This run uses the ASAP7 PDK with modified .lib files. The gates' delay, capacitance and power values were changed, so the results differ from those of the original ASAP7. The other PDK files (.lef, .gds, wire RC) are unchanged.

$ cat config.mk
export PLATFORM = asap7
export DESIGN_NAME = eth_hdr_extract
export DESIGN_NICKNAME = d
export VERILOG_FILES = /design/src/rtl/eth_hdr_extract.sv
export SDC_FILE = /design/constraint.sdc
export NUM_CORES = 1
export LEC_CHECK = 0
export ABC_AREA = 1
export ABC_CLOCK_PERIOD_IN_PS = 1010
export BUFFER_PORTS_ARGS = -buffer_cell BUFx4_ASAP7_75t_R
export CAP_MARGIN = 40
export CORE_MARGIN = 3
export CORE_UTILIZATION = 59
export CORNER = TC
export CTS_CLUSTER_DIAMETER = 20
export DETAILED_ROUTE_END_ITERATION = 16
export PLACE_DENSITY = 0.83
export SLEW_MARGIN = 20
export SYNTH_ARGS = -nofsm -noshare
export SYNTH_HDL_FRONTEND = slang
export SYNTH_SLANG_ARGS = --single-unit
export TC_NLDM_LIB_FILES = /design/modified/asap7sc7p5t_AO_RVT_TT_nldm_211120.lib /design/modified/asap7sc7p5t_INVBUF_RVT_TT_nldm_220122.lib /design/modified/asap7sc7p5t_OA_RVT_TT_nldm_211120.lib /design/modified/asap7sc7p5t_SIMPLE_RVT_TT_nldm_211120.lib /design/modified/asap7sc7p5t_SEQ_RVT_TT_nldm_220123.lib
$ cat constraint.sdc
# times in ps, capacitances in fF
create_clock -name clk -period 1010 [get_ports clk]
set_clock_uncertainty 15 [all_clocks]
set_input_delay 202 -clock clk [delete_from_list [all_inputs] [get_ports clk]]
set_output_delay 202 -clock clk [all_outputs]
set_load 1 [all_outputs]
$ cat src/rtl/eth_hdr_extract.sv
// Ingress header extractor: collects the 12-byte Ethernet MAC header from one port's
// byte stream and presents a single-entry lookup/learn request to the MAC table.
module eth_hdr_extract #(
  parameter int          ADDR_WIDTH = 48,       // only 48 is meaningful: header is fixed at 12 bytes
  parameter logic [3:0]  PORT_ID    = 4'd0
) (
  input  logic                  clk,
  input  logic                  reset,
  input  logic                  in_valid,
  input  logic [7:0]            in_data,
  input  logic                  in_last,
  output logic                  in_ready,
  output logic                  lkp_valid,
  input  logic                  lkp_ready,
  output logic [ADDR_WIDTH-1:0] lkp_dst,
  output logic [ADDR_WIDTH-1:0] lkp_src,
  output logic [3:0]            lkp_port,
  output logic                  lkp_learn,
  output logic                  lkp_bcast,
  output logic [15:0]           frame_cnt,
  output logic [15:0]           runt_cnt,
  output logic                  dbg_state,
  output logic [3:0]            dbg_byte_cnt
);

  // Handshakes: a transfer happens on a rising clk edge when valid && ready are both
  // high; valid never waits on ready, and a pending request's data holds while !ready.

  typedef enum logic {
    HDR  = 1'b0,
    BODY = 1'b1
  } state_t;

  state_t      state_q, state_d;
  logic [3:0]  byte_cnt_q, byte_cnt_d;
  logic [87:0] hdr_q;
  logic [95:0] hdr_full;
  logic [47:0] new_dst, new_src;
  logic        accept, hdr_done, runt, slot_busy, last_hdr_byte;

  assign slot_busy     = lkp_valid && !lkp_ready;
  assign last_hdr_byte = (state_q == HDR) && (byte_cnt_q == 4'd11);
  // Combinational from lkp_ready so a draining slot can be reloaded without a bubble.
  assign in_ready      = !(last_hdr_byte && slot_busy);
  assign accept        = in_valid && in_ready;

  // Byte 0 is the oldest in the shift register, so it lands in the top bits.
  assign hdr_full = {hdr_q, in_data};
  assign new_dst  = hdr_full[95:48];
  assign new_src  = hdr_full[47:0];

  assign lkp_port     = PORT_ID;
  assign dbg_state    = state_q;
  assign dbg_byte_cnt = byte_cnt_q;

  always_comb begin
    state_d    = state_q;
    byte_cnt_d = byte_cnt_q;
    hdr_done   = 1'b0;
    runt       = 1'b0;
    if (accept) begin
      case (state_q)
        HDR: begin
          if (byte_cnt_q == 4'd11) begin
            hdr_done   = 1'b1;
            byte_cnt_d = 4'd0;
            state_d    = in_last ? HDR : BODY;
          end else if (in_last) begin
            runt       = 1'b1;
            byte_cnt_d = 4'd0;
          end else begin
            byte_cnt_d = byte_cnt_q + 4'd1;
          end
        end
        BODY: begin
          if (in_last) state_d = HDR;
        end
        default: state_d = HDR;
      endcase
    end
  end

  always_ff @(posedge clk or posedge reset) begin
    if (reset) begin
      state_q    <= HDR;
      byte_cnt_q <= 4'd0;
      hdr_q      <= '0;
    end else begin
      state_q    <= state_d;
      byte_cnt_q <= byte_cnt_d;
      if (accept && state_q == HDR) hdr_q <= {hdr_q[79:0], in_data};
    end
  end

  // Output slot: a reload only happens when the slot is empty or draining this cycle.
  always_ff @(posedge clk or posedge reset) begin
    if (reset) begin
      lkp_valid <= 1'b0;
      lkp_dst   <= '0;
      lkp_src   <= '0;
      lkp_learn <= 1'b0;
      lkp_bcast <= 1'b0;
    end else if (hdr_done) begin
      lkp_valid <= 1'b1;
      lkp_dst   <= new_dst;
      lkp_src   <= new_src;
      // All-zero is the table's empty marker; group addresses are never learned.
      lkp_learn <= (new_src != 48'd0) && !new_src[40];
      lkp_bcast <= (new_dst == {48{1'b1}});
    end else if (lkp_ready) begin
      lkp_valid <= 1'b0;
    end
  end

  always_ff @(posedge clk or posedge reset) begin
    if (reset) begin
      frame_cnt <= 16'd0;
      runt_cnt  <= 16'd0;
    end else begin
      if (hdr_done && frame_cnt != 16'hFFFF) frame_cnt <= frame_cnt + 16'd1;
      if (runt && runt_cnt != 16'hFFFF)      runt_cnt  <= runt_cnt + 16'd1;
    end
  end

endmodule

$ cat asap7_excerpts/config.mk
# Excerpt of asap7/config.mk
# A value set with ?= is a default, which the design's own settings replace.
export DONT_USE_CELLS          = *x1p*_ASAP7* *xp*_ASAP7*
export DONT_USE_CELLS          += SDF* ICG*
export IO_PLACER_H             ?= M4
export IO_PLACER_V             ?= M5
export MIN_ROUTING_LAYER       ?= M2
export MIN_CLK_ROUTING_LAYER   ?= M4
export MAX_ROUTING_LAYER       ?= M7
$ cat asap7_excerpts/tech.lef
# Excerpt of asap7/lef/asap7_tech_1x_201209.lef
LAYER M1
  TYPE ROUTING ;
  DIRECTION VERTICAL ;
  PITCH 0.036 ;
  WIDTH 0.018 ;
END M1
LAYER M2
  TYPE ROUTING ;
  DIRECTION HORIZONTAL ;
  WIDTH 0.018 ;
  PITCH 0.045 0.036 ;
END M2
LAYER M3
  TYPE ROUTING ;
  DIRECTION VERTICAL ;
  PITCH 0.036 ;
  WIDTH 0.018 ;
END M3
LAYER M4
  TYPE ROUTING ;
  DIRECTION HORIZONTAL ;
  PITCH 0.048 ;
  WIDTH 0.024 ;
END M4
LAYER M5
  TYPE ROUTING ;
  DIRECTION VERTICAL ;
  PITCH 0.048 ;
  WIDTH 0.024 ;
END M5
LAYER M6
  TYPE ROUTING ;
  DIRECTION HORIZONTAL ;
  PITCH 0.064 ;
  WIDTH 0.032 ;
END M6
LAYER M7
  TYPE ROUTING ;
  DIRECTION VERTICAL ;
  PITCH 0.064 ;
  WIDTH 0.032 ;
  TYPE ROUTING ;
  DIRECTION VERTICAL ;
END M7
# Excerpt of asap7/lef/asap7sc7p5t_28_R_1x_220121a.lef
SITE asap7sc7p5t
  CLASS CORE ;
  SIZE 0.054 BY 0.270 ;
END asap7sc7p5t
$ cat asap7_excerpts/setRC.tcl
# Excerpt of asap7/setRC.tcl
# kohm/um and fF/um, for estimates until the routed wires are extracted.
set_layer_rc -layer M2 -resistance 4.62311E-02 -capacitance 1.84542E-01
set_layer_rc -layer M3 -resistance 3.63251E-02 -capacitance 1.53955E-01
set_layer_rc -layer M4 -resistance 2.03083E-02 -capacitance 1.89434E-01
set_layer_rc -layer M5 -resistance 1.93005E-02 -capacitance 1.71593E-01
set_layer_rc -layer M6 -resistance 1.18619E-02 -capacitance 1.76146E-01
set_layer_rc -layer M7 -resistance 1.25311E-02 -capacitance 1.47030E-01
set_wire_rc -signal -resistance 3.23151E-02 -capacitance 1.73323E-01
set_wire_rc -clock -resistance 5.13971E-02 -capacitance 1.44549E-01
$ cat asap7_excerpts/modified/cells.lib
/* modified .lib: these are not the original PDK's values */
/* An excerpt, not the whole library; the values are the modified ones that the flow read. It holds,
   for a selection of cell families, the type with the most total area after synthesis of the first
   run. Some cells of the worst setup path after layout of the first run are included. Delay tables
   are given for some arcs of that path, cut to the rows and columns near its slews and loads. The
   other tables are samples, cut to their first index points. Units and nominal conditions, the same
   in each file, are given once. Everything else is left out. */
/* /design/modified/asap7sc7p5t_AO_RVT_TT_nldm_211120.lib (modified) */
library (asap7sc7p5t_AO_RVT_TT_nldm_211120) {
  delay_model : table_lookup;
  capacitive_load_unit (1,ff);
  leakage_power_unit : "1pW";
  time_unit : "1ps";
  voltage_unit : "1V";
  nom_voltage : 0.7;
  lu_table_template (delay_template_7x7_x1) {
    variable_1 : input_net_transition;
    variable_2 : total_output_net_capacitance;
  }
  cell (AO21x1_ASAP7_75t_R) {
    area : 0.08748;
    leakage_power () {
      value : 152.88;
    }
    pin (Y) {
      direction : output;
      function : "(A1 * A2) + (B)";
      timing () {
        related_pin : "A1";
        timing_sense : positive_unate;
        timing_type : combinational;
        cell_rise (delay_template_7x7_x1) {
          index_1 ("5, 10");
          index_2 ("0.72, 1.44, 2.88");
          values ( \
            "16.1554, 19.3262, 25.0881", \
            "17.2288, 20.3982, 26.1547" \
          );
        }
      }
    }
    pin (A1) {
      direction : input;
      capacitance : 0.528224;
      rise_capacitance : 0.528224;
      fall_capacitance : 0.520105;
    }
    pin (A2) {
      direction : input;
      capacitance : 0.541519;
      rise_capacitance : 0.541519;
      fall_capacitance : 0.541129;
    }
    pin (B) {
      direction : input;
      capacitance : 0.5422;
      rise_capacitance : 0.536284;
      fall_capacitance : 0.5422;
    }
  }
}
/* /design/modified/asap7sc7p5t_INVBUF_RVT_TT_nldm_220122.lib (modified) */
library (asap7sc7p5t_INVBUF_RVT_TT_nldm_211120) {
  lu_table_template (delay_template_7x7_x1) {
    variable_1 : input_net_transition;
    variable_2 : total_output_net_capacitance;
  }
  power_lut_template (power_template_7x7_x1) {
    variable_1 : input_transition_time;
    variable_2 : total_output_net_capacitance;
  }
  cell (BUFx2_ASAP7_75t_R) {
    area : 0.0729;
    leakage_power () {
      value : 219.646;
    }
    pin (Y) {
      direction : output;
      function : "A";
    }
    pin (A) {
      direction : input;
      capacitance : 0.705248;
      rise_capacitance : 0.705248;
      fall_capacitance : 0.705184;
    }
  }
  cell (BUFx4_ASAP7_75t_R) {
    area : 0.10206;
    pin (Y) {
      direction : output;
      function : "A";
      timing () {
        related_pin : "A";
        timing_sense : positive_unate;
        timing_type : combinational;
        cell_rise (delay_template_7x7_x1) {
          index_1 ("5, 10");
          index_2 ("2.88, 5.76, 11.52");
          values ( \
            "13.0673, 15.1709, 18.76", \
            "13.9748, 16.1709, 19.7091" \
          );
        }
      }
    }
    pin (A) {
      direction : input;
      capacitance : 0.711151;
      rise_capacitance : 0.711151;
      fall_capacitance : 0.710944;
    }
  }
  cell (INVx1_ASAP7_75t_R) {
    area : 0.04374;
    leakage_power () {
      value : 46.0429;
    }
    pin (Y) {
      direction : output;
      function : "!A";
      timing () {
        related_pin : "A";
        timing_sense : negative_unate;
        timing_type : combinational;
        cell_rise (delay_template_7x7_x1) {
          index_1 ("10, 20");
          index_2 ("0.72, 1.44, 2.88, 5.76");
          values ( \
            "6.87249, 9.17656, 13.6772, 22.703", \
            "9.15863, 12.0622, 16.72, 25.6414" \
          );
        }
      }
      internal_power () {
        related_pin : "A";
        rise_power (power_template_7x7_x1) {
          index_1 ("5, 10, 20");
          index_2 ("0.72, 1.44, 2.88");
          values ( \
            "0.126439, 0.129747, 0.131982", \
            "0.120886, 0.124008, 0.124963", \
            "0.11894, 0.120912, 0.124834" \
          );
        }
      }
    }
    pin (A) {
      direction : input;
      capacitance : 0.595131;
      rise_capacitance : 0.595131;
      fall_capacitance : 0.594861;
    }
  }
}
/* /design/modified/asap7sc7p5t_OA_RVT_TT_nldm_211120.lib (modified) */
library (asap7sc7p5t_OA_RVT_TT_nldm_211120) {
  lu_table_template (delay_template_7x7_x1) {
    variable_1 : input_net_transition;
    variable_2 : total_output_net_capacitance;
  }
  cell (OA21x2_ASAP7_75t_R) {
    area : 0.10206;
    leakage_power () {
      value : 184.935;
    }
    pin (Y) {
      direction : output;
      function : "(A1 * B) + (A2 * B)";
      timing () {
        related_pin : "A1";
        timing_sense : positive_unate;
        timing_type : combinational;
        cell_rise (delay_template_7x7_x1) {
          index_1 ("5, 10, 20");
          index_2 ("1.44, 2.88, 5.76");
          values ( \
            "14.0934, 16.5575, 20.8344", \
            "15.1096, 17.572, 21.8436", \
            "17.3214, 19.7464, 24.0255" \
          );
        }
      }
    }
    pin (A1) {
      direction : input;
      capacitance : 0.704449;
      rise_capacitance : 0.694874;
      fall_capacitance : 0.704449;
    }
    pin (A2) {
      direction : input;
      capacitance : 0.742812;
      rise_capacitance : 0.741583;
      fall_capacitance : 0.742812;
    }
    pin (B) {
      direction : input;
      capacitance : 0.727271;
      rise_capacitance : 0.727271;
      fall_capacitance : 0.717691;
    }
  }
}
/* /design/modified/asap7sc7p5t_SIMPLE_RVT_TT_nldm_211120.lib (modified) */
library (asap7sc7p5t_SIMPLE_RVT_TT_nldm_211120) {
  lu_table_template (delay_template_7x7_x1) {
    variable_1 : input_net_transition;
    variable_2 : total_output_net_capacitance;
  }
  power_lut_template (power_template_7x7_x1) {
    variable_1 : input_transition_time;
    variable_2 : total_output_net_capacitance;
  }
  cell (AND2x2_ASAP7_75t_R) {
    area : 0.08748;
    leakage_power () {
      value : 187.233;
    }
    pin (Y) {
      direction : output;
      function : "(A * B)";
      timing () {
        related_pin : "A";
        timing_sense : positive_unate;
        timing_type : combinational;
        cell_rise (delay_template_7x7_x1) {
          index_1 ("5, 10, 20");
          index_2 ("1.44, 2.88");
          values ( \
            "16.6784, 19.7538", \
            "17.718, 20.7842", \
            "19.6994, 22.7604" \
          );
        }
      }
    }
    pin (A) {
      direction : input;
      capacitance : 0.517159;
      rise_capacitance : 0.517159;
      fall_capacitance : 0.50301;
    }
    pin (B) {
      direction : input;
      capacitance : 0.563165;
      rise_capacitance : 0.562847;
      fall_capacitance : 0.563165;
    }
  }
  cell (NAND2x1_ASAP7_75t_R) {
    area : 0.08748;
    leakage_power () {
      value : 118.606;
    }
    pin (Y) {
      direction : output;
      function : "(!A) + (!B)";
      timing () {
        related_pin : "A";
        timing_sense : negative_unate;
        timing_type : combinational;
        cell_rise (delay_template_7x7_x1) {
          index_1 ("5, 10, 20");
          index_2 ("0.72, 1.44, 2.88");
          values ( \
            "9.23562, 11.8738, 17.0193", \
            "10.7623, 13.4871, 18.6154", \
            "14.0181, 16.6915, 21.8834" \
          );
        }
      }
    }
    pin (A) {
      direction : input;
      capacitance : 0.901067;
      rise_capacitance : 0.901067;
      fall_capacitance : 0.868114;
    }
    pin (B) {
      direction : input;
      capacitance : 0.901201;
      rise_capacitance : 0.899847;
      fall_capacitance : 0.901201;
    }
  }
  cell (NOR2x1_ASAP7_75t_R) {
    area : 0.08748;
    leakage_power () {
      value : 111.605;
    }
    pin (Y) {
      direction : output;
      function : "(!A * !B)";
      timing () {
        related_pin : "B";
        timing_sense : negative_unate;
        timing_type : combinational;
        cell_fall (delay_template_7x7_x1) {
          index_1 ("5, 10");
          index_2 ("2.88, 5.76");
          values ( \
            "8.38236, 13.7238", \
            "9.37354, 14.6939" \
          );
        }
      }
      internal_power () {
        related_pin : "B";
        rise_power (power_template_7x7_x1) {
          index_1 ("5, 10");
          index_2 ("0.72, 1.44, 2.88");
          values ( \
            "0.166499, 0.169762, 0.172107", \
            "0.16122, 0.166241, 0.167634" \
          );
        }
      }
    }
    pin (A) {
      direction : input;
      capacitance : 1.12152;
      rise_capacitance : 1.07939;
      fall_capacitance : 1.12152;
    }
    pin (B) {
      direction : input;
      capacitance : 1.13924;
      rise_capacitance : 1.13924;
      fall_capacitance : 1.13648;
    }
  }
  cell (NOR3x2_ASAP7_75t_R) {
    area : 0.2916;
    pin (Y) {
      direction : output;
      function : "(!A * !B * !C)";
      timing () {
        related_pin : "C";
        timing_sense : negative_unate;
        timing_type : combinational;
        cell_fall (delay_template_7x7_x1) {
          index_1 ("10, 20, 40");
          index_2 ("1.44, 2.88, 5.76");
          values ( \
            "7.72641, 9.22357, 12.1244", \
            "9.69906, 11.2085, 14.0221", \
            "13.0799, 14.9103, 18.1454" \
          );
        }
      }
    }
    pin (A) {
      direction : input;
      capacitance : 2.98239;
      rise_capacitance : 2.98239;
      fall_capacitance : 2.97361;
    }
    pin (B) {
      direction : input;
      capacitance : 2.91664;
      rise_capacitance : 2.80249;
      fall_capacitance : 2.91664;
    }
    pin (C) {
      direction : input;
      capacitance : 2.69055;
      rise_capacitance : 2.56389;
      fall_capacitance : 2.69055;
    }
  }
  cell (OR3x1_ASAP7_75t_R) {
    area : 0.08748;
    leakage_power () {
      value : 130.398;
    }
    pin (Y) {
      direction : output;
      function : "(A) + (B) + (C)";
      timing () {
        related_pin : "A";
        timing_sense : positive_unate;
        timing_type : combinational;
        cell_rise (delay_template_7x7_x1) {
          index_1 ("5, 10");
          index_2 ("0.72, 1.44");
          values ( \
            "11.5751, 14.2375", \
            "13.0329, 15.6904" \
          );
        }
      }
    }
    pin (A) {
      direction : input;
      capacitance : 0.520528;
      rise_capacitance : 0.520528;
      fall_capacitance : 0.518683;
    }
    pin (B) {
      direction : input;
      capacitance : 0.486695;
      rise_capacitance : 0.476734;
      fall_capacitance : 0.486695;
    }
    pin (C) {
      direction : input;
      capacitance : 0.486946;
      rise_capacitance : 0.476056;
      fall_capacitance : 0.486946;
    }
  }
  cell (TIEHIx1_ASAP7_75t_R) {
    area : 0.04374;
    leakage_power () {
      value : 1.01713;
    }
    pin (H) {
      direction : output;
      function : "1";
    }
  }
  cell (XOR2x2_ASAP7_75t_R) {
    area : 0.16038;
    leakage_power () {
      value : 210.58;
    }
    pin (Y) {
      direction : output;
      function : "(A * !B) + (!A * B)";
      timing () {
        related_pin : "A";
        timing_sense : positive_unate;
        timing_type : combinational;
        when : "!B";
        cell_rise (delay_template_7x7_x1) {
          index_1 ("5, 10");
          index_2 ("1.44, 2.88, 5.76");
          values ( \
            "12.0946, 14.1458, 17.6612", \
            "12.728, 14.7777, 18.2931" \
          );
        }
      }
    }
    pin (A) {
      direction : input;
      capacitance : 0.911629;
      rise_capacitance : 0.830756;
      fall_capacitance : 0.911629;
    }
    pin (B) {
      direction : input;
      capacitance : 0.962311;
      rise_capacitance : 0.962311;
      fall_capacitance : 0.954694;
    }
  }
}
/* /design/modified/asap7sc7p5t_SEQ_RVT_TT_nldm_220123.lib (modified) */
library (asap7sc7p5t_SEQ_RVT_TT_nldm_220123) {
  lu_table_template (delay_template_7x7) {
    variable_1 : input_net_transition;
    variable_2 : total_output_net_capacitance;
  }
  power_lut_template (passive_power_template_7x1) {
    variable_1 : input_transition_time;
  }
  cell (DFFASRHQNx1_ASAP7_75t_R) {
    area : 0.37908;
    leakage_power () {
      value : 366.465;
    }
    pin (QN) {
      direction : output;
      function : "IQN";
      timing () {
        related_pin : "CLK";
        timing_sense : non_unate;
        timing_type : rising_edge;
        cell_rise (delay_template_7x7) {
          index_1 ("5, 10, 20");
          index_2 ("0.72, 1.44");
          values ( \
            "32.3102, 35.5777", \
            "33.3967, 36.6632", \
            "35.5106, 38.788" \
          );
        }
      }
    }
    pin (CLK) {
      direction : input;
      capacitance : 0.573995;
      rise_capacitance : 0.573995;
      fall_capacitance : 0.571759;
      internal_power () {
        when : "(!D * !RESETN * !SETN * !QN)";
        rise_power (passive_power_template_7x1) {
          index_1 ("5, 10, 20");
          values ( \
            "0.317747, 0.314289, 0.308481" \
          );
        }
      }
    }
    pin (D) {
      direction : input;
      capacitance : 0.696482;
      rise_capacitance : 0.696482;
      fall_capacitance : 0.692856;
    }
    pin (RESETN) {
      direction : input;
      capacitance : 0.91734;
      rise_capacitance : 0.91734;
      fall_capacitance : 0.914282;
    }
    pin (SETN) {
      direction : input;
      capacitance : 1.33852;
      rise_capacitance : 1.33578;
      fall_capacitance : 1.33852;
    }
    ff (IQN,IQNN) {
      clear : "!SETN";
      clocked_on : "CLK";
      next_state : "!D";
      preset : "!RESETN";
    }
  }
}
(results with the modified .lib)
=== Yosys cells after proc, flatten, opt, wreduce, memory -nomap -nowiden ===
Index checks and enable logic that the tools add are counted.

* Output and inout port bits: 141
* Input bits: 13
* Bits in registers: 224

* Muxes and demuxes: 14
* Bitwise operators: 1
* Eq/ne operators: 4
* Reductions and logical operators: 14
* $add $sub $neg: 3

{| class="wikitable"
|+ Operators by type and width
! cell !! number
|-
| $eq 48x48->1 const B || 1
|-
| $reduce_bool 48->1 || 1
|-
| $add 16x1->16 const B || 2
|-
| $ne 16x16->1 const B || 2
|-
| $mux 1 || 11
|-
| $logic_and 1x1->1 || 8
|-
| $mux 4 || 2
|-
| $add 4x1->4 const B || 1
|-
| $eq 4x4->1 const B || 1
|-
| $logic_not 1->1 || 3
|-
| $pmux 1 s2 || 1
|-
| $reduce_and 2->1 || 1
|-
| $reduce_bool 2->1 || 1
|-
| $not 1->1 || 1
|}

=== Logic depth before layout (Yosys ltp) ===
Gate-level depths: netlist of the first run.

* Word-level depth: 7
* Mapped depth: 10
* Gate-level depth less buffers: 9

=== Worst setup path before layout of the first run ===
No wires, ideal clock.

* Kind: input to output
* From: input port lkp_ready
* To: output port in_ready
* Buffers on the path: 0
* Arrival: 251.2 ps
* Slack: 541.8 ps
* Cell stages on the path: 4
* Cells stage by stage: NOR2x1 > INVx1 > NOR3x2 > INVx1

* Longest elaborated chain between the ends: 4

{| class="wikitable"
|+ Ends and longest elaborated chain
! element !! RTL line !! text
|-
| from (decl) || 14 || <nowiki>input logic lkp_ready,</nowiki>
|-
| $logic_not 1->1 || 41 || <nowiki>assign slot_busy = lkp_valid && !lkp_ready;</nowiki>
|-
| $logic_and 1x1->1 || 41 ||
|-
| $logic_and 1x1->1 || 44 || <nowiki>assign in_ready = !(last_hdr_byte && slot_busy);</nowiki>
|-
| $logic_not 1->1 || 44 ||
|-
| to (decl) || 12 || <nowiki>output logic in_ready,</nowiki>
|}

No other way between the ends.

=== Final worst setup path of the first run ===
Same ends and word-level chain as after synthesis.

=== Use of the excerpt's cells after synthesis of the first run ===
{| class="wikitable"
|+ Instances and area
! cell !! number !! area of all instances (um^2)
|-
| DFFASRHQNx1 || 224 || 84.914
|-
| NOR2x1 || 313 || 27.381
|-
| INVx1 || 273 || 11.941
|-
| AO21x1 || 93 || 8.136
|-
| NAND2x1 || 91 || 7.961
|-
| OA21x2 || 56 || 5.715
|-
| XOR2x2 || 28 || 4.491
|-
| BUFx2 || 30 || 2.187
|-
| NOR3x2 || 3 || 0.875
|-
| AND2x2 || 7 || 0.612
|-
| OR3x1 || 2 || 0.175
|-
| TIEHIx1 || 1 || 0.044
|-
| types not in the excerpt (17) || 115 || 15.032
|-
| all cells || 1236 || 169.463
|}

=== Worst setup path after layout of the first run, arc by arc ===
Loads are pin plus wire capacitance. Wire resistance can move a delay away from a plain table lookup.

* Kind: input to output
* Input arrival: 202.0 ps

{| class="wikitable"
|+ Arcs
! cell !! arc !! transitions !! wire delay to the input (ps) !! input transition (ps) !! load (fF) !! cell delay (ps)
|-
| BUFx4 || A -> Y || rise -> rise || 0.1 || 0.2 || 1.22 || 11.0
|-
| NOR2x1 || B -> Y || rise -> fall || 0.1 || 5.6 || 3.69 || 9.7
|-
| INVx1 || A -> Y || fall -> rise || 0.4 || 18.5 || 3.61 || 18.4
|-
| NOR3x2 || C -> Y || rise -> fall || 0.3 || 28.6 || 4.98 || 14.8
|-
| INVx1 || A -> Y || fall -> rise || 0.3 || 17.2 || 0.81 || 8.8
|-
| BUFx4 || A -> Y || rise -> rise || 0.0 || 9.7 || 1.76 || 13.0
|}

* Arrival: 279.4 ps
* Data required time: 793.0 ps
* Slack: 513.6 ps

(results with the modified .lib)
==> impl_metrics.yaml, run 1 <==
finish:
  layout-drive-gt1-share_pct: 19.0
  area_delta_synth_final_pct: 19.2
  final_core_util_pct: 72.6
  diodes: 0
  final_cells: 1736
  finalNetCount: 1610
  final_area_um2: 202
clocking:
  cts_tree: "built"
  numCtsBuffers: 24
  cts_buffer_depth: 3
  htreeDepth: 1
  worstSkewPairLatency_ps: 53
  cts.sinks: 224
  cts-root-buf: "BUFx4"
  cts_resized: 0
  path_clk_slew_ps: 10
  holdBufCountCts: 0
  postCtsSetupBuffers: 0
place:
  dpl_worst_slack_ps: 515
  dp_cells: 1693
  port_buffers: 149
  post-dp-hpwl_um: 2430
  gp_congestion: 0.528
  postPlaceCellArea_um2: 197
timing:
  layout_min_cycle_time_ps: 496
  timing.final.ws_setup_ps: 514
  final-hold-violation-count: 0
  fin_setup_tns_ps: 0
  slew_violations: 0
  worstMarginPinSlew_ps: 280
  rsz0062_at_grt: "no"
  fin_crit_sh_pct: 49.1
  maxSlewHeadroom_pct: 12.5
  fmax_mhz: 2010
  setup_viol: 0
worst_setup_path:
  arrival_ps: 279
  critPathLaunchType: "primary input"
  critPathKind: "in -> out"
  crit-reg2reg-capture: "hdr_q[72]"
  r2r_cells: 8
  r2r-start: "dbg_byte_cnt[0]"
  cp_max_fo: 3
  worstPathRequired_ps: 793
  r2r_slack_ps: 710
  worstSetupEndpointType: "primary output"
die:
  die_w_um: 22.9
  dieHeight_um: 22.9
  num_rows: 61
  start_util_pct: 60.9
  core_um2: 278
  die_area_um2: 527
  num_io_pins: 154
route:
  drtIter0Drc: 212
  route.m3.wl_um: 1660
  m4_wirelength_um: 345
  wl_um: 3240
  drc: 0
  routedLengthm2_um: 1130
  postRouteAntennaNets: 0
  avgViaCountPerCell: 6.06
  num_vias: 10500
  wl_per_cell_um: 1.86
  drtPass1Iterations: 4
global_routing:
  overflow: 0
  grt_max_degree: 119
  grt_pass1_vias: 9948
  grt_usage_pct: 7.29
  grt_first_pass_wirelength_um: 5160
logic_synthesis:
  synthFlopType: "DFFASRHQNx1"
  yosys_warnings: 1
  ys_seq_elements: 224
  synth_area_um2: 169
  synthArstFlopShare_pct: 100
  synth_cell_types: 29
  netlist_instances: 1236
  synth_area_per_cell_um2: 0.137
  seq_area_frac_synth_pct: 50.1
min_path:
  worstHoldStart: "runt_cnt[15]"
  min_path_type: "reg -> reg"
  min_path_cells: 1
  holdPathEnd: "runt_cnt[15]"
pwr:
  ir_drop_mv: 1.78
  p_per_area_mw_per_mm2: 4010
  p_leak_nw: 175
job:
  maxCapViolCount: 0
outcome:
  status: "complete, no violations"
## synth_stat cells (4+ instances only)
cell type	n	area, um^2
AO21x1	93	8.14
NOR3x1	21	3.37
NAND3x1	22	3.53
NOR2x1	313	27.4
BUFx3	13	1.14
BUFx2	30	2.19
INVx1	273	11.9
OA21x2	56	5.72
NOR2x2	4	0.583
AND2x2	7	0.612
NAND2x1	91	7.96
XOR2x2	28	4.49
INVx2	5	0.292
BUFx6f	4	0.583
NAND2x2	4	0.583
DFFASRHQNx1	224	84.9
OAI21x1	30	3.50
## routing by layer
layer | up-vias | track usage (%) | part of all wire [%]
M3 | 538 | 15.7 | 51
M4 | 117 | 2.90 | 11
M2 | 5759 | 15.5 | 35
M5 | 0 | 1.29 | 2.9
M6 | 0 | 0 | 0
M1 | 4110 | - | -
M7 | - | 0 | 0
## worst max path at each step
stage | start | to | slack (ps) | cells after the start
after floorplan | reset | dbg_byte_cnt[0] | 176 | 1
after global placement | lkp_ready | runt_cnt[12] | 468 | 9
after detailed placement | lkp_ready | in_ready | 515 | 6
after CTS | lkp_ready | in_ready | 514 | 6
after global routing | lkp_ready | in_ready | 511 | 6
final | lkp_ready | in_ready | 514 | 6
## flip-flops by register name, summed over array words and instances, names as in the netlist
name,cells
frame_cnt,16
dbg_state,1
lkp_learn,1
lkp_dst,48
dbg_byte_cnt,4
hdr_q,88
lkp_src,48
lkp_valid,1
lkp_bcast,1
runt_cnt,16
## per-stage QoR
stage          power [mW]  hold slack [ps]
6_report            0.809             21.3
5_1_grt             0.839             22.3
4_1_cts             0.815             20.9
3_5_place_dp        0.645             21.1
3_3_place_gp        0.640             20.4
2_1_floorplan       0.572             19.2
## placed cells by master (no fill, tap or decap), types with 4 or more instances in the layout
master       netlist  routed
AND2x2             7       7
AO21x1            93      93
BUFx4              0     152
BUFx8              0      22
DFFASRHQNx1      224     224
INVx1            273     281
INVx2              5      13
NAND2x1           91      91
NAND2x2            4       4
NAND3x1           22      22
NOR2x1           313     313
NOR2x2             4       4
NOR3x1            21      21
OA21x2            56      56
OAI21x1           30      30
TIEHIx1            1     224
TIELOx1            1       4
XOR2x2            28      28
## logic make-up (layout without fill, tap and decap cells)
logic type / count (synthesis) / after routing / synth area share, %
flops: 224 / 224 / 50.1
simple gates: 470 / 470 / 26.9
buf+inv: 331 / 483 / 9.87
other cells: 2 / 228 / 0.0516
xor+xnor: 30 / 30 / 2.85
compound gates: 179 / 179 / 10.2
## critical path, stage by stage
cell and delay (ps):
BUFx4 11, NOR2x1 10, INVx1 18, NOR3x2 15
INVx1 9, BUFx4 13
## power breakdown
group | switching, mW | internal (mW)
sequential | 0.0485 | 0.349
combinational | 0.127 | 0.113
clock | 0.105 | 0.0659
total | 0.281 | 0.528
## layout make-up
class / count / area [um^2]
inverters: 281 / 12.5
clock buffers: 25 / 4.16
repair buffers: 159 / 18.2
fillers: 1441 / 76.4
multi-input cells: 679 / 67.7
flip-flops and latches: 224 / 84.9
tie cells: 228 / 9.97
well taps: 122 / 3.56
clock inverters: 18 / 0.933
No activity file was read; power rests on OpenSTA's default activity.
==> run 2, diff against run 1 <==
Settings changed: ABC_CLOCK_PERIOD_IN_PS 1010 to 488.
Clock period 1010 ps to 488 ps, I/O delays scaled along.
(results with the modified .lib)
==> impl_metrics.yaml, run 2 (same netlist as run 1, synthesis figures left out) <==
worst_setup_path:
  r2r-start: "dbg_byte_cnt[0]"
  crit-reg2reg-capture: "hdr_q[48]"
  arrival_ps: 436
  worstSetupEndpointType: "register"
  r2r_slack_ps: 93
  worstPathRequired_ps: 519
  r2r_cells: 7
  critPathKind: "in -> reg"
  cp_max_fo: 144
  critPathLaunchType: "primary input"
min_path:
  worstHoldStart: "runt_cnt[15]"
  holdPathEnd: "runt_cnt[15]"
  min_path_cells: 1
  min_path_type: "reg -> reg"
clocking:
  numCtsBuffers: 24
  cts_resized: 0
  cts-root-buf: "BUFx4"
  htreeDepth: 1
  path_clk_slew_ps: 11
  holdBufCountCts: 0
  worstSkewPairLatency_ps: 54
  cts_buffer_depth: 3
  postCtsSetupBuffers: 0
  cts_tree: "built"
  cts.sinks: 224
finish:
  final_cells: 1737
  top_register: "hdr_q"
  area_delta_synth_final_pct: 18.6
  finalNetCount: 1610
  diodes: 0
  layout_common_cells: "313 x NOR2x1, 277 x INVx1, 224 x DFFASRHQNx1, 224 x TIEHIx1, 152 x BUFx4"
  largest_registers: "hdr_q: 88 flops, lkp_dst: 48 flops, lkp_src: 48 flops"
  layout-drive-gt1-share_pct: 19.3
  final_common_cell: "NOR2x1"
  largest_reg_flops: 88
  final_core_util_pct: 72.2
die:
  start_util_pct: 60.9
  core_um2: 278
  num_rows: 61
  num_io_pins: 154
  dieHeight_um: 22.9
  die_w_um: 22.9
  die_area_um2: 527
outcome:
  status: "finished, violations left"
  violations: "max-slew violations"
route:
  route.m3.wl_um: 1680
  wl_per_cell_um: 1.87
  drtPass1Iterations: 4
  postRouteAntennaNets: 0
  drtIter0Drc: 304
  wl_um: 3250
  m4_wirelength_um: 369
  num_vias: 10700
  routedLengthm2_um: 1100
  drc: 0
  avgViaCountPerCell: 6.15
pwr:
  ir_drop_mv: 4.03
  swShare_pct: 35.0
  p_clk_share_pct: 21.9
  netSwitchingPower_mw: 0.591
  seqPwrFrac_pct: 48.7
  p_comb_share_pct: 29.4
  p_per_area_mw_per_mm2: 8400
  p_int_mw: 1.10
  p_leak_nw: 169
job:
  maxCapViolCount: 0
timing:
  fin_setup_tns_ps: 0
  worstMarginPinSlew_ps: 525
  slew_violations: 94
  setup_viol: 0
  fmax_mhz: 2470
  maxSlewHeadroom_pct: -64.2
  final-hold-violation-count: 0
  layout_min_cycle_time_ps: 405
  rsz0062_at_grt: "no"
  fin_crit_sh_pct: 83.0
place:
  post-dp-hpwl_um: 2440
  port_buffers: 149
  gp_congestion: 0.536
  dp_cells: 1692
global_routing:
  grt_usage_pct: 7.31
  grt_max_degree: 145
  grt_first_pass_wirelength_um: 5180
  overflow: 0
  grt_pass1_vias: 10000
==> run 2: cell types whose count changed in the layout (fill, tap and decap cells not counted) <==
| cell | change |
|---|---|
| BUFx12f | -2 |
| BUFx16f | -2 |
| BUFx24 | -2 |
| BUFx3 | +5 |
| BUFx6f | +1 |
| CKINVDCx8 | +1 |
| INVx1 | -4 |
| INVx2 | -2 |
| INVx3 | +4 |
| INVx4 | +1 |
| INVx5 | +1 |
==> run 2: stage by stage <==
| stage | setup slack [ps] | power [mW] | hold slack, ps | cell area, um^2 |
|---|---|---|---|---|
| floorplan | 71.7 | 1.18 | 19.2 | 179 |
| detailed placement | 162 | 1.33 | 22.0 | 195 |
| finish | 83.2 | 1.69 | 21.3 | 201 |
| global route | 194 | 1.75 | 23.3 | 201 |
| CTS | 201 | 1.70 | 21.7 | 201 |
| global placement | 164 | 1.32 | 20.1 | 195 |
==> run 2: how the worst max path moves through the flow <==
stage	from	to	slack, ps	depth (start not counted)
finish	lkp_ready	hdr_q[4]	83	9
global route	dbg_byte_cnt[2]	in_ready	194	6
CTS	lkp_ready	in_ready	201	6
detailed placement	in_valid	frame_cnt[12]	162	6
global placement	in_valid	frame_cnt[12]	164	6
floorplan	reset	dbg_byte_cnt[0]	72	1
==> run 2: power by group through the flow <==
stage	Combinational, mW	Clock (mW)	Sequential (mW)
after floorplan	0.360	0	0.820
after global placement	0.495	0	0.830
after detailed placement	0.501	0	0.831
after CTS	0.503	0.372	0.823
after global routing	0.529	0.391	0.829
final	0.497	0.369	0.822
==> run 2: critical path, stage by stage <==
cell    delay, ps
BUFx4          12
NOR2x1         11
INVx1          17
NOR3x2         14
NOR3x2         10
BUFx10         18
AND2x2         78
NOR2x1          7
INVx1           6
==> run 2: routing by layer <==
layer / part of all wire [%] / global-route usage, % / vias up
M1: - / - / 4111
M2: 34 / 15.3 / 5889
M3: 52 / 15.7 / 559
M4: 11 / 3.10 / 126
M5: 3.1 / 1.40 / 0
M6: 0 / 0 / 0
M7: 0 / 0 / -
==> run 2: cell type report <==
cell class	instances	area (um^2)
Multi-Input combinational cell	679	67.7
Timing Repair Buffer	159	16.7
Clock inverter	19	1.43
Inverter	281	12.5
Tap cell	122	3.56
Sequential cell	224	84.9
Tie cell	228	9.97
Clock buffer	25	4.16
Fill cell	1416	77.4
==> run 3, diff against run 2 <==
Settings changed: ABC_CLOCK_PERIOD_IN_PS 488 to 400.
Clock period 488 ps to 400 ps, I/O delays scaled along.
(results with the modified .lib)
==> impl_metrics.yaml, run 3 (same netlist as run 1, synthesis figures left out) <==
route:
  num_vias: 10600
  drc: 0
  routedLengthm2_um: 1140
  route.m3.wl_um: 1680
  avgViaCountPerCell: 6.10
  m4_wirelength_um: 362
  wl_per_cell_um: 1.87
  postRouteAntennaNets: 0
  drtPass1Iterations: 3
  wl_um: 3250
  drtIter0Drc: 304
die:
  num_io_pins: 154
  start_util_pct: 60.9
  core_um2: 278
  die_w_um: 22.9
  dieHeight_um: 22.9
  num_rows: 61
  die_area_um2: 527
outcome:
  status: "complete, no violations"
pwr:
  seqPwrFrac_pct: 49.2
  p_int_mw: 1.33
  p_per_area_mw_per_mm2: 10100
  p_clk_share_pct: 21.1
  power_mw: 2.04
  p_comb_share_pct: 29.6
  netSwitchingPower_mw: 0.707
  p_leak_nw: 174
  swShare_pct: 34.7
  ir_drop_mv: 4.39
global_routing:
  grt_max_degree: 73
  grt_first_pass_wirelength_um: 5130
  grt_pass1_vias: 9778
  overflow: 0
  grt_usage_pct: 7.28
worst_setup_path:
  worstPathRequired_ps: 424
  cp_max_fo: 36
  critPathLaunchType: "register"
  arrival_ps: 305
  critPathKind: "reg -> reg"
  r2r-start: "dbg_byte_cnt[2]"
  worstSetupEndpointType: "register"
  crit_path_start: "dbg_byte_cnt[2]"
clocking:
  cts_tree: "built"
  cts.sinks: 224
  numCtsBuffers: 24
  cts_buffer_depth: 3
  postCtsSetupBuffers: 0
  path_clk_slew_ps: 10
  cts_resized: 0
  htreeDepth: 1
  worstSkewPairLatency_ps: 53
  cts-root-buf: "BUFx4"
  holdBufCountCts: 0
finish:
  fillCellCount: 1455
  layout-drive-gt1-share_pct: 18.9
  multi_input_area_um2: 67.7
  diodes: 0
  layout_common_cells: "313 x NOR2x1, 281 x INVx1, 224 x DFFASRHQNx1, 224 x TIEHIx1, 152 x BUFx4"
  finalNetCount: 1612
  final_common_cell: "NOR2x1"
  largest_reg_flops: 88
  top_register: "hdr_q"
  seq_area_um2: 84.9
  largest_registers: "hdr_q: 88 flops, lkp_dst: 48 flops, lkp_src: 48 flops"
  area_delta_synth_final_pct: 19.0
job:
  maxCapViolCount: 0
timing:
  slew_violations: 0
  final-hold-violation-count: 0
  fin_crit_sh_pct: 70.5
  worstMarginPinSlew_ps: 182
  layout_min_cycle_time_ps: 282
  rsz0062_at_grt: "no"
  setup_viol: 0
  hold_ws_ps: 19.9
  fin_setup_tns_ps: 0
  maxSlewHeadroom_pct: 43.1
  fmax_mhz: 3550
min_path:
  min_path_type: "reg -> reg"
  worstHoldStart: "runt_cnt[15]"
place:
  post-dp-hpwl_um: 2460
  port_buffers: 149
  gp_congestion: 0.535
## run 3: stage by stage
stage | utilization [%] | instance area, um^2 | instances | worst slack (ps)
2_1_floorplan | - | 179 | 1462 | 1.32
3_3_place_gp | 70.1 | 195 | 1692 | 107
3_5_place_dp | 70.5 | 196 | 1695 | 103
4_1_cts | 72.4 | 202 | 1735 | 130
5_1_grt | 72.4 | 202 | 1735 | 116
6_report | 72.4 | 202 | 1735 | 118
## run 3: final cells by class
class / count / area share, %
clock buffer: 25 / 2.06
clock inverter: 15 / 0.528
inverter: 281 / 6.21
multi-input combinational: 679 / 33.6
sequential: 224 / 42.1
tap: 122 / 1.76
tie: 228 / 4.95
timing repair buffer: 161 / 8.76
## run 3: path summary, 6_finish.rpt
check	to	slack (ps)	cells after the start
setup reg to reg	hdr_q[19]	118	10
max in group asynchronous	lkp_src[41]	236	3
hold / removal	runt_cnt[15]	20	1
setup / recovery	hdr_q[19]	118	10
min in group asynchronous	runt_cnt[14]	26	2
hold reg to reg	runt_cnt[15]	20	1
## run 3: critical path: stages, from the launching register on
cell	delay, ps
DFFASRHQNx1	48
INVx4	14
NOR2x2	8
NAND2x2	14
NOR3x2	11
NOR3x2	30
INVx3	39
BUFx6f	20
NOR2x1	15
NOR2x1	6
INVx1	7
## run 3: routing by layer
metal | global-route usage, % | up-vias | part of all wire, %
M7 | 0 | - | 0
M3 | 15.6 | 526 | 52
M1 | - | 4112 | -
M2 | 15.8 | 5829 | 35
M6 | 0 | 0 | 0
M4 | 2.96 | 114 | 11
M5 | 0.921 | 0 | 2.0
## run 3: power groups by stage
stage | clock network [mW] | logic (mW) | registers, mW
after floorplan | 0 | 0.439 | 1.00
after global placement | 0 | 0.605 | 1.01
after detailed placement | 0 | 0.612 | 1.01
after CTS | 0.435 | 0.615 | 1.00
after global routing | 0.456 | 0.645 | 1.01
final | 0.431 | 0.604 | 1.00
